File: config.mk
export PLATFORM = ihp-sg13g2
export DESIGN_NAME = bus_initiator_flat
export DESIGN_NICKNAME = d
export VERILOG_FILES = /design/src/rtl/bus_initiator_if.sv /design/src/rtl/bus_initiator.sv /design/src/flat_wrapper.sv
export SDC_FILE = /design/constraint.sdc
export NUM_CORES = 1
export LEC_CHECK = 0
export ABC_AREA = 0
export ABC_CLOCK_PERIOD_IN_PS = 1490
export BUFFER_PORTS_ARGS = -buffer_cell sg13g2_buf_2
export CORE_MARGIN = 25
export CORE_UTILIZATION = 39
export CTS_CLUSTER_DIAMETER = 50
export DETAILED_ROUTE_END_ITERATION = 6
export PLACE_DENSITY = 0.63
export SLEW_MARGIN = 20
export SYNTH_ARGS = -nofsm -noshare
export SYNTH_HDL_FRONTEND = slang
export SYNTH_SLANG_ARGS = --single-unit
File: constraint.sdc
create_clock -name clock -period 1.49 [get_ports clock]
set_input_delay 0.149 -clock clock [delete_from_list [all_inputs] [get_ports clock]]
set_output_delay 0.149 -clock clock [all_outputs]
set_load 0.05 [all_outputs]
File: src/rtl/bus_initiator_if.sv
// Core load/store request/response and word-wide memory bus signals of the bus initiator.
// The initiator uses the master modport; the core and responder side uses slave.
interface bus_initiator_if;
    logic        req_valid;
    logic        req_ready;
    logic        req_write;
    logic [31:0] req_address;
    logic [1:0]  req_size;
    logic        req_signed;
    logic [31:0] req_data;
    logic        resp_valid;
    logic        resp_error;
    logic [31:0] resp_data;
    logic        bus_cs;
    logic [29:0] bus_address;
    logic [31:0] bus_data_out;
    logic [3:0]  bus_data_strobes;
    logic        bus_read;
    logic        bus_write;
    logic [31:0] bus_data_in;

    modport master (
        input  req_valid, req_write, req_address, req_size, req_signed, req_data, bus_data_in,
        output req_ready, resp_valid, resp_error, resp_data,
               bus_cs, bus_address, bus_data_out, bus_data_strobes, bus_read, bus_write
    );

    modport slave (
        output req_valid, req_write, req_address, req_size, req_signed, req_data, bus_data_in,
        input  req_ready, resp_valid, resp_error, resp_data,
               bus_cs, bus_address, bus_data_out, bus_data_strobes, bus_read, bus_write
    );
endinterface

File: src/rtl/bus_initiator.sv
// Big-endian bus master: one byte/halfword/word load or store per transaction, IDLE -> ACCESS -> DONE.
// Misaligned or reserved-size requests skip the bus and go straight to an error response.
module bus_initiator #(
    parameter int unsigned WAIT_STATES = 0
) (
    input logic             clock,
    input logic             reset,
    bus_initiator_if.master bif
);
    typedef enum logic [1:0] {IDLE = 2'd0, ACCESS = 2'd1, DONE = 2'd2} state_e;

    typedef struct packed {
        logic       write;
        logic [1:0] lane;
        logic [1:0] size;
        logic       sext;
    } req_t;

    localparam logic [3:0] WAIT_INIT = 4'(WAIT_STATES);

    state_e      state_q, state_d;
    req_t        req_q, req_d;
    logic [3:0]  cnt_q, cnt_d;
    logic        req_ready_q, req_ready_d;
    logic        resp_valid_q, resp_valid_d;
    logic        resp_error_q, resp_error_d;
    logic [31:0] resp_data_q, resp_data_d;
    logic        bus_cs_q, bus_cs_d;
    logic [29:0] bus_address_q, bus_address_d;
    logic [31:0] bus_data_out_q, bus_data_out_d;
    logic [3:0]  bus_data_strobes_q, bus_data_strobes_d;
    logic        bus_read_q, bus_read_d;
    logic        bus_write_q, bus_write_d;

    logic        accept, bad_req, capture;
    logic [3:0]  strobes_new;
    logic [31:0] wdata_new, load_val;
    logic [7:0]  byte_sel;
    logic [15:0] half_sel;

    assign accept  = bif.req_valid & req_ready_q;
    assign capture = (state_q == ACCESS) && (state_d == DONE);

    always_comb begin
        case (bif.req_size)
            2'b00:   bad_req = 1'b0;
            2'b01:   bad_req = bif.req_address[0];
            2'b10:   bad_req = |bif.req_address[1:0];
            default: bad_req = 1'b1;
        endcase
    end

    // Lane 3 carries the lowest byte address (big-endian).
    always_comb begin
        strobes_new = 4'b0000;
        wdata_new   = bif.req_data;
        case (bif.req_size)
            2'b00: begin
                strobes_new = 4'b1000 >> bif.req_address[1:0];
                wdata_new   = {4{bif.req_data[7:0]}};
            end
            2'b01: begin
                strobes_new = bif.req_address[1] ? 4'b0011 : 4'b1100;
                wdata_new   = {2{bif.req_data[15:0]}};
            end
            2'b10:   strobes_new = 4'b1111;
            default: ;
        endcase
    end

    always_comb begin
        case (req_q.lane)
            2'd0:    byte_sel = bif.bus_data_in[31:24];
            2'd1:    byte_sel = bif.bus_data_in[23:16];
            2'd2:    byte_sel = bif.bus_data_in[15:8];
            default: byte_sel = bif.bus_data_in[7:0];
        endcase
        half_sel = req_q.lane[1] ? bif.bus_data_in[15:0] : bif.bus_data_in[31:16];
        case (req_q.size)
            2'b00:   load_val = {{24{req_q.sext & byte_sel[7]}}, byte_sel};
            2'b01:   load_val = {{16{req_q.sext & half_sel[15]}}, half_sel};
            default: load_val = bif.bus_data_in;
        endcase
    end

    always_ff @(posedge clock) begin
        if (reset) begin
            state_q <= IDLE;
            req_q   <= '0;
            cnt_q   <= '0;
        end else begin
            state_q <= state_d;
            req_q   <= req_d;
            cnt_q   <= cnt_d;
        end
    end

    always_comb begin
        state_d = state_q;
        req_d   = req_q;
        cnt_d   = cnt_q;
        case (state_q)
            IDLE: begin
                if (accept) begin
                    req_d   = '{write: bif.req_write, lane: bif.req_address[1:0],
                                size: bif.req_size, sext: bif.req_signed};
                    cnt_d   = WAIT_INIT;
                    state_d = bad_req ? DONE : ACCESS;
                end
            end
            ACCESS: begin
                if (cnt_q == 4'd0) state_d = DONE;
                else               cnt_d   = cnt_q - 4'd1;
            end
            default: state_d = IDLE;
        endcase
    end

    // Outputs are registered, so they are computed from the next state.
    always_comb begin
        req_ready_d        = (state_d == IDLE);
        resp_valid_d       = (state_d == DONE);
        resp_error_d       = (state_q == IDLE) && (state_d == DONE);
        resp_data_d        = (capture && !req_q.write) ? load_val : resp_data_q;
        bus_cs_d           = (state_d == ACCESS);
        bus_read_d         = (state_d == ACCESS) && !req_d.write;
        bus_write_d        = (state_d == ACCESS) && req_d.write;
        bus_address_d      = bus_address_q;
        bus_data_out_d     = bus_data_out_q;
        bus_data_strobes_d = (state_d == ACCESS) ? bus_data_strobes_q : 4'b0000;
        if ((state_q == IDLE) && (state_d == ACCESS)) begin
            bus_address_d      = bif.req_address[31:2];
            bus_data_out_d     = wdata_new;
            bus_data_strobes_d = strobes_new;
        end
    end

    always_ff @(posedge clock) begin
        if (reset) begin
            req_ready_q        <= 1'b1;
            resp_valid_q       <= 1'b0;
            resp_error_q       <= 1'b0;
            resp_data_q        <= '0;
            bus_cs_q           <= 1'b0;
            bus_address_q      <= '0;
            bus_data_out_q     <= '0;
            bus_data_strobes_q <= '0;
            bus_read_q         <= 1'b0;
            bus_write_q        <= 1'b0;
        end else begin
            req_ready_q        <= req_ready_d;
            resp_valid_q       <= resp_valid_d;
            resp_error_q       <= resp_error_d;
            resp_data_q        <= resp_data_d;
            bus_cs_q           <= bus_cs_d;
            bus_address_q      <= bus_address_d;
            bus_data_out_q     <= bus_data_out_d;
            bus_data_strobes_q <= bus_data_strobes_d;
            bus_read_q         <= bus_read_d;
            bus_write_q        <= bus_write_d;
        end
    end

    assign bif.req_ready        = req_ready_q;
    assign bif.resp_valid       = resp_valid_q;
    assign bif.resp_error       = resp_error_q;
    assign bif.resp_data        = resp_data_q;
    assign bif.bus_cs           = bus_cs_q;
    assign bif.bus_address      = bus_address_q;
    assign bif.bus_data_out     = bus_data_out_q;
    assign bif.bus_data_strobes = bus_data_strobes_q;
    assign bif.bus_read         = bus_read_q;
    assign bif.bus_write        = bus_write_q;
endmodule

File: src/flat_wrapper.sv
// flat-port wrapper written by rule: the top's interface ports become plain ports
module bus_initiator_flat 
#(
    parameter int unsigned WAIT_STATES = 0
)
  (clock, reset, bif_req_valid, bif_req_write, bif_req_address, bif_req_size, bif_req_signed, bif_req_data, bif_bus_data_in, bif_req_ready, bif_resp_valid, bif_resp_error, bif_resp_data, bif_bus_cs, bif_bus_address, bif_bus_data_out, bif_bus_data_strobes, bif_bus_read, bif_bus_write);
  bus_initiator_if bif_i ();
  input logic clock;
  input logic reset;
  input wire logic [$bits(bif_i.req_valid)-1:0] bif_req_valid;
  input wire logic [$bits(bif_i.req_write)-1:0] bif_req_write;
  input wire logic [$bits(bif_i.req_address)-1:0] bif_req_address;
  input wire logic [$bits(bif_i.req_size)-1:0] bif_req_size;
  input wire logic [$bits(bif_i.req_signed)-1:0] bif_req_signed;
  input wire logic [$bits(bif_i.req_data)-1:0] bif_req_data;
  input wire logic [$bits(bif_i.bus_data_in)-1:0] bif_bus_data_in;
  output wire logic [$bits(bif_i.req_ready)-1:0] bif_req_ready;
  output wire logic [$bits(bif_i.resp_valid)-1:0] bif_resp_valid;
  output wire logic [$bits(bif_i.resp_error)-1:0] bif_resp_error;
  output wire logic [$bits(bif_i.resp_data)-1:0] bif_resp_data;
  output wire logic [$bits(bif_i.bus_cs)-1:0] bif_bus_cs;
  output wire logic [$bits(bif_i.bus_address)-1:0] bif_bus_address;
  output wire logic [$bits(bif_i.bus_data_out)-1:0] bif_bus_data_out;
  output wire logic [$bits(bif_i.bus_data_strobes)-1:0] bif_bus_data_strobes;
  output wire logic [$bits(bif_i.bus_read)-1:0] bif_bus_read;
  output wire logic [$bits(bif_i.bus_write)-1:0] bif_bus_write;
  assign bif_i.req_valid = bif_req_valid;
  assign bif_i.req_write = bif_req_write;
  assign bif_i.req_address = bif_req_address;
  assign bif_i.req_size = bif_req_size;
  assign bif_i.req_signed = bif_req_signed;
  assign bif_i.req_data = bif_req_data;
  assign bif_i.bus_data_in = bif_bus_data_in;
  assign bif_req_ready = bif_i.req_ready;
  assign bif_resp_valid = bif_i.resp_valid;
  assign bif_resp_error = bif_i.resp_error;
  assign bif_resp_data = bif_i.resp_data;
  assign bif_bus_cs = bif_i.bus_cs;
  assign bif_bus_address = bif_i.bus_address;
  assign bif_bus_data_out = bif_i.bus_data_out;
  assign bif_bus_data_strobes = bif_i.bus_data_strobes;
  assign bif_bus_read = bif_i.bus_read;
  assign bif_bus_write = bif_i.bus_write;
  bus_initiator #(.WAIT_STATES(WAIT_STATES)) u_core (.clock(clock), .reset(reset), .bif(bif_i));
endmodule
==> flow_metrics.env, run 1 <==
export IMPL_cts_tree="built"
export IMPL_clock_power_share_pct=43.8
export IMPL_slew_violations=0
export IMPL_timing_final_hold_violations=0
export IMPL_outcome="complete, but fails checks"
export IMPL_stdcell_count=1130
export IMPL_clkTransAtPathRegs_ns=0.02
export IMPL_crit_path_start="u_core.state_q[0]"
export IMPL_drc_errors=0
export IMPL_post_cts_resized=0
export IMPL_maxCapViolations=0
export IMPL_layout_commonest_cell="buf_2"
export IMPL_power_frac_seq_pct=43.4
export IMPL_setup_violations=0
export IMPL_syn_inst=656
export IMPL_post_cts_setup_buffer_count=0
export IMPL_drive_above_1_share_pct=24.78
export IMPL_nWellTaps=0
export IMPL_drv_fanout=1
export IMPL_peakVddDrop_mv=16.66
export IMPL_cts_made_buffers=49
export IMPL_path_class="reg2reg"
export IMPL_die_h_um=217.0
export IMPL_startpoint_type="flop"
export IMPL_routed_wl_um=31190
export IMPL_pwr_share_comb_pct=12.8
export IMPL_die_area_um2=47080
export IMPL_avgViaCountPerCell=5.458
export IMPL_portBuffers=206
export IMPL_drt_antenna_violating_nets=0
export IMPL_ioPinCount=207
export IMPL_wl_metal4_um=594
export IMPL_hold_ws_ns=0.02351
export IMPL_synth_xor_area_share_pct=0.1335
export IMPL_regArea_um2=5585
export IMPL_grt_pass1_wl_um=46430
export IMPL_routed_top_layer="Metal4"
export IMPL_diodes=0
export IMPL_ys_ff_latch=114
export IMPL_dr_first_iter_drc_count=276
export IMPL_synth_top_area_share_pct=51.35
export IMPL_wl_metal2_um=16080
export IMPL_multi_input_area_um2=4645
export IMPL_end_kind="flop"
export IMPL_place_gp_congestion=0.5848
export IMPL_clk_latency_ns=0.37
export IMPL_core_area_um2=26990
export IMPL_synthToLayoutAreaGrowth_pct=50.70
export IMPL_htreeDepth=5
export IMPL_cp_data_required_time_ns=1.71
export IMPL_nFillCells=1448
export IMPL_grt_overflow_total=0
export IMPL_rsz0062_at_grt="false"
export IMPL_swShare_pct=20.91
export IMPL_grt_usage_pct=8.719
export IMPL_vias=6167
export IMPL_layout_worst_path_cycle_share_pct=87.32
export IMPL_ff2ff_path_depth=6
export IMPL_ys_warn_count=1
export IMPL_critPathArrivalTime_ns=1.52
export IMPL_grt_max_degree=17
export IMPL_hold_start="bif_req_data[6]"
export IMPL_antenna_found_initial=0
export IMPL_final_setup_tns_ns=0
export IMPL_netlist_area_um2=10880
export IMPL_grt_pass1_vias=6462
export IMPL_skew_ns=0.01122
export IMPL_wl_metal3_um=14510
export IMPL_yosys_area_share_simple_pct=15.68
export IMPL_r2r_slack_ns=0.19
export IMPL_synth_compound_area_share_pct=20.03
export IMPL_yosysSeqAreaShare_pct=51.35
export IMPL_avgSynthCellArea_um2=16.58
export IMPL_yosys_top_cells_area="dfrbpq_1, a21oi_1, o21ai_1"
export IMPL_die_w_um=217.0
export IMPL_clockBufferDepth=3
export IMPL_yosysTopAreaCell="dfrbpq_1"
export IMPL_initial_core_util_pct=40.29
export IMPL_fmax_mhz=768.6
export IMPL_worst_pin_slew_ns=0.3182
export IMPL_synthMuxAreaShare_pct=6.857
export IMPL_layout_common_cells="buf_2, dfrbpq_1, tiehi"
export IMPL_synth_comb_area_leader="compound AO/OA/AOI/OAI gates"
export IMPL_wl_per_cell_um=27.60
export IMPL_synthDistinctLibCells=31
export IMPL_path_max_fanout=8
export IMPL_root_buffer="buf_8"
export IMPL_period_minus_slack_ns=1.301
export IMPL_violations="fanout limit"
export IMPL_hold_class="in2reg"
export IMPL_firstDrtPassIters=4
export IMPL_endpoint="u_core.bif.bus_data_out[12]"
export IMPL_power_switching_uw=2136
export IMPL_slew_headroom_pct=87.31
export IMPL_hpwl_um=24080
export IMPL_leakage_uw=0.7814
export IMPL_fp_row_count=43
export IMPL_r2r_start="u_core.state_q[0]"
export IMPL_dp_cells=1002
export IMPL_r2r_end="u_core.bif.bus_data_out[12]"
export IMPL_num_nets_final=1221
export IMPL_p_int_uw=8076
export IMPL_clock_sinks=114
export IMPL_power_density_nw_per_um2=623.1
==> state kept, by name, summed over array words and instances (netlist names) <==
register and count:
u_core.bif.bus_read 1, u_core.bif.bus_write 1, u_core.state_q 2, u_core.cnt_q 4, u_core.bif.req_ready 1, u_core.bif.resp_data 32
u_core.req_q 6, u_core.bif.bus_data_strobes 4, u_core.bif.bus_data_out 32, u_core.bif.resp_error 1, u_core.bif.bus_address 30
==> layout make-up <==
cell class	instances	area share, %
inverter	8	0.2657
tie	114	5.048
clock buffer	49	9.177
timing repair buffer	371	22.63
multi-input combinational	460	28.34
sequential	114	34.07
clock inverter	14	0.4650
==> worst max-delay path, cell delays in order, from the launching register on <==
cell      delay [ns]
dfrbpq_1        0.19
nor2_1          0.16
and2_1          0.27
buf_8           0.14
buf_1           0.16
a21oi_1         0.09
nor3_1          0.14
==> routing by layer <==
| layer | up-vias | track usage [%] |
|---|---|---|
| Metal1 | 3242 | - |
| Metal2 | 2830 | 21.06 |
| Metal3 | 95 | 14.42 |
| Metal4 | 0 | 0.07362 |
| Metal5 | - | 0 |
==> cells in the mapped netlist (all sizes together) <==
library cell and instances:
a21o 10, a21oi 118, a221oi 4, a22oi 9, and2 11, and4 1, buf 73, dfrbpq 114
inv 8, mux2 39, mux4 1, nand2 40, nand2b 10, nand3 48, nand3b 4, nor2 15
nor2b 6, nor3 47, nor4 4, o21ai 85, or2 5, or3 1, or4 1, tiehi 1
xor2 1
==> cells by family (layout without fill, tap and decap cells) <==
| family | Yosys count | count (layout) |
|---|---|---|
| AO/OA/AOI/OAI | 226 | 226 |
| XOR/XNOR | 1 | 1 |
| buffers and inverters | 81 | 442 |
| flip-flops | 114 | 114 |
| multiplexers | 40 | 40 |
| other | 1 | 114 |
| AND/OR/NAND/NOR | 193 | 193 |
==> metrics by stage <==
stage | cell area [um2] | setup WS [ns] | util, % | power, uW
after floorplan | 11700 | 0.2190 | - | 5221
after global placement | 13750 | 0.2310 | 50.93 | 5648
after detailed placement | 13750 | 0.2179 | 50.93 | 5653
after CTS | 16320 | 0.1905 | 60.47 | 10230
after global routing | 16390 | 0.05202 | 60.71 | 10550
final | 16390 | 0.1890 | 60.71 | 10210
==> power by group through the flow <==
stage	logic, uW	clock network, uW	registers (uW)
4_1_cts	1300	4500	4430
6_report	1310	4470	4430
3_5_place_dp	1190	0	4460
5_1_grt	1420	4690	4440
2_1_floorplan	522	0	4700
3_3_place_gp	1190	0	4460
==> how the worst min path moves through the flow <==
stage,cells past startpoint,endpoint
2_1_floorplan,2,u_core.req_q[0]
3_3_place_gp,2,u_core.cnt_q[3]
3_5_place_dp,2,u_core.cnt_q[3]
4_1_cts,3,u_core.bif.resp_data[27]
5_1_grt,3,u_core.bif.resp_data[10]
6_report,3,u_core.bif.bus_data_out[6]
==> repair_timing <==
item                       CTS  global route
hold buffers                61             4
hold endpoints to repair    63             4
setup endpoints to repair    0             0
Power figures use the tool's default switching activity.
==> inputs of run 2 (changes only) <==
--- a/config.mk
+++ b/config.mk
@@ -18,2 +18,3 @@
 export SYNTH_HDL_FRONTEND = slang
 export SYNTH_SLANG_ARGS = --single-unit
+export TNS_END_PERCENT = 10
==> constraint.sdc (replaced) <==
create_clock -name clock -period 1.49 [get_ports clock]
set_input_delay 0 -clock clock [delete_from_list [all_inputs] [get_ports clock]]
set_output_delay 0 -clock clock [all_outputs]
set_load 0.05 [all_outputs]
==> flow_metrics.env, run 2 (synthesized netlist as in run 1, its figures left out) <==
export IMPL_setup_violations=0
export IMPL_multi_input_area_um2=4647
export IMPL_antenna_found_initial=0
export IMPL_rsz0062_at_grt="false"
export IMPL_num_nets_final=1264
export IMPL_fmax_mhz=740.9
export IMPL_skew_ns=0.02087
export IMPL_startpoint_type="flop"
export IMPL_place_gp_congestion=0.5795
export IMPL_fp_row_count=43
export IMPL_path_class="reg2reg"
export IMPL_end_kind="flop"
export IMPL_dr_first_iter_drc_count=397
export IMPL_period_minus_slack_ns=1.350
export IMPL_postLayoutCellArea_um2=17060
export IMPL_die_h_um=217.0
export IMPL_drive_above_1_share_pct=24.21
export IMPL_layout_common_cells="buf_2, dfrbpq_1, tiehi"
export IMPL_clk_latency_ns=0.38
export IMPL_nWellTaps=0
export IMPL_worst_pin_slew_ns=0.4101
export IMPL_violations="fanout limit"
export IMPL_ioPinCount=207
export IMPL_grt_overflow_total=0
export IMPL_firstDrtPassIters=4
export IMPL_wl_metal4_um=968
export IMPL_peakVddDrop_mv=8.664
export IMPL_clock_sinks=114
export IMPL_outcome="complete, but fails checks"
export IMPL_grt_usage_pct=9.147
export IMPL_final_setup_tns_ns=0
export IMPL_initial_core_util_pct=40.29
export IMPL_drt_antenna_violating_nets=0
export IMPL_synthToLayoutAreaGrowth_pct=56.91
export IMPL_grt_max_degree=17
export IMPL_wl_per_cell_um=27.90
export IMPL_hpwl_um=23870
export IMPL_place_area_um2=13820
export IMPL_htreeDepth=5
export IMPL_layout_commonest_cell="buf_2"
export IMPL_nFillCells=1356
export IMPL_layout_worst_path_cycle_share_pct=90.58
export IMPL_timing_final_hold_violations=0
export IMPL_wl_metal3_um=14980
export IMPL_cp_data_required_time_ns=1.73
export IMPL_routed_wl_um=32720
export IMPL_regArea_um2=5585
export IMPL_wl_metal2_um=16770
export IMPL_grt_pass1_wl_um=48860
export IMPL_core_area_um2=26990
export IMPL_clockBufferDepth=3
export IMPL_die_w_um=217.0
export IMPL_hold_class="in2reg"
export IMPL_critPathArrivalTime_ns=1.59
export IMPL_hold_ws_ns=0.05328
export IMPL_clkTransAtPathRegs_ns=0.02
export IMPL_drv_fanout=1
export IMPL_vias=6452
export IMPL_power_density_nw_per_um2=605.2
export IMPL_root_buffer="buf_8"
export IMPL_cts_made_buffers=49
export IMPL_maxCapViolations=0
export IMPL_path_max_fanout=7
export IMPL_drc_errors=0
export IMPL_slew_violations=0
export IMPL_portBuffers=206
export IMPL_avgViaCountPerCell=5.500
export IMPL_diodes=0
export IMPL_grt_pass1_vias=6700
export IMPL_cts_tree="built"
export IMPL_leakage_uw=0.7583
export IMPL_die_area_um2=47080
export IMPL_slew_headroom_pct=83.64
-- run 2: critical path: stages (launching register included) --
cell	delay, ns
dfrbpq_1	0.21
or4_1	0.26
or3_1	0.24
nor3_2	0.16
buf_1	0.25
a21oi_2	0.09
-- run 2: final cells by class --
class                   count  share of cell area [%]
clock buffers              49                   8.814
flip-flops and latches    114                   32.73
repair buffers            414                   25.68
multi-input cells         460                   27.23
clock inverters            14                  0.4466
inverters                   8                  0.2552
tie cells                 114                   4.848
-- run 2: what timing repair did --
item / 4_1_cts / 5_1_grt
gates resized for setup: 2 / 0
hold buffers: 101 / 0
pin swaps: 0 / 1
setup buffers: 0 / 1
endpoints found under the setup margin: 6 / 4
endpoints found under the hold margin: 109 / 0
-- run 2: report_power, final --
| part | total (uW) | internal (uW) | switching (uW) |
|---|---|---|---|
| clock network | 4500 | 3210 | 1290 |
| registers | 4430 | 4370 | 63.1 |
| logic | 1400 | 572 | 825 |
-- run 2: stage by stage --
step	total power, uW	worst slack, ns	instances	utilization (%)
6_report	10330	0.1403	1173	63.21
4_1_cts	10350	0.05089	1172	63.19
2_1_floorplan	5221	0.2190	769	-
3_3_place_gp	5665	0.2367	1005	51.13
3_5_place_dp	5673	0.0004509	1008	51.21
5_1_grt	10680	0.002965	1173	63.21
-- run 2: worst paths after layout --
kind                                             startpoint                          end  slack (ns)  cells past startpoint
worst max-delay path                        u_core.cnt_q[0]     u_core.bif.resp_data[29]        0.14                      5
worst min-delay path                        bif_req_size[1]              u_core.req_q[2]        0.05                      4
worst max register to register              u_core.cnt_q[0]     u_core.bif.resp_data[29]        0.14                      5
worst min register to register  u_core.bif.bus_data_out[15]  u_core.bif.bus_data_out[15]        0.29                      2
-- run 2: layer usage --
layer	GRT usage (%)	part of all wire (%)	up-vias
Metal5	0	0	-
Metal2	22.63	51	2966
Metal4	0.05521	3.0	0
Metal3	14.73	46	153
Metal1	-	-	3333
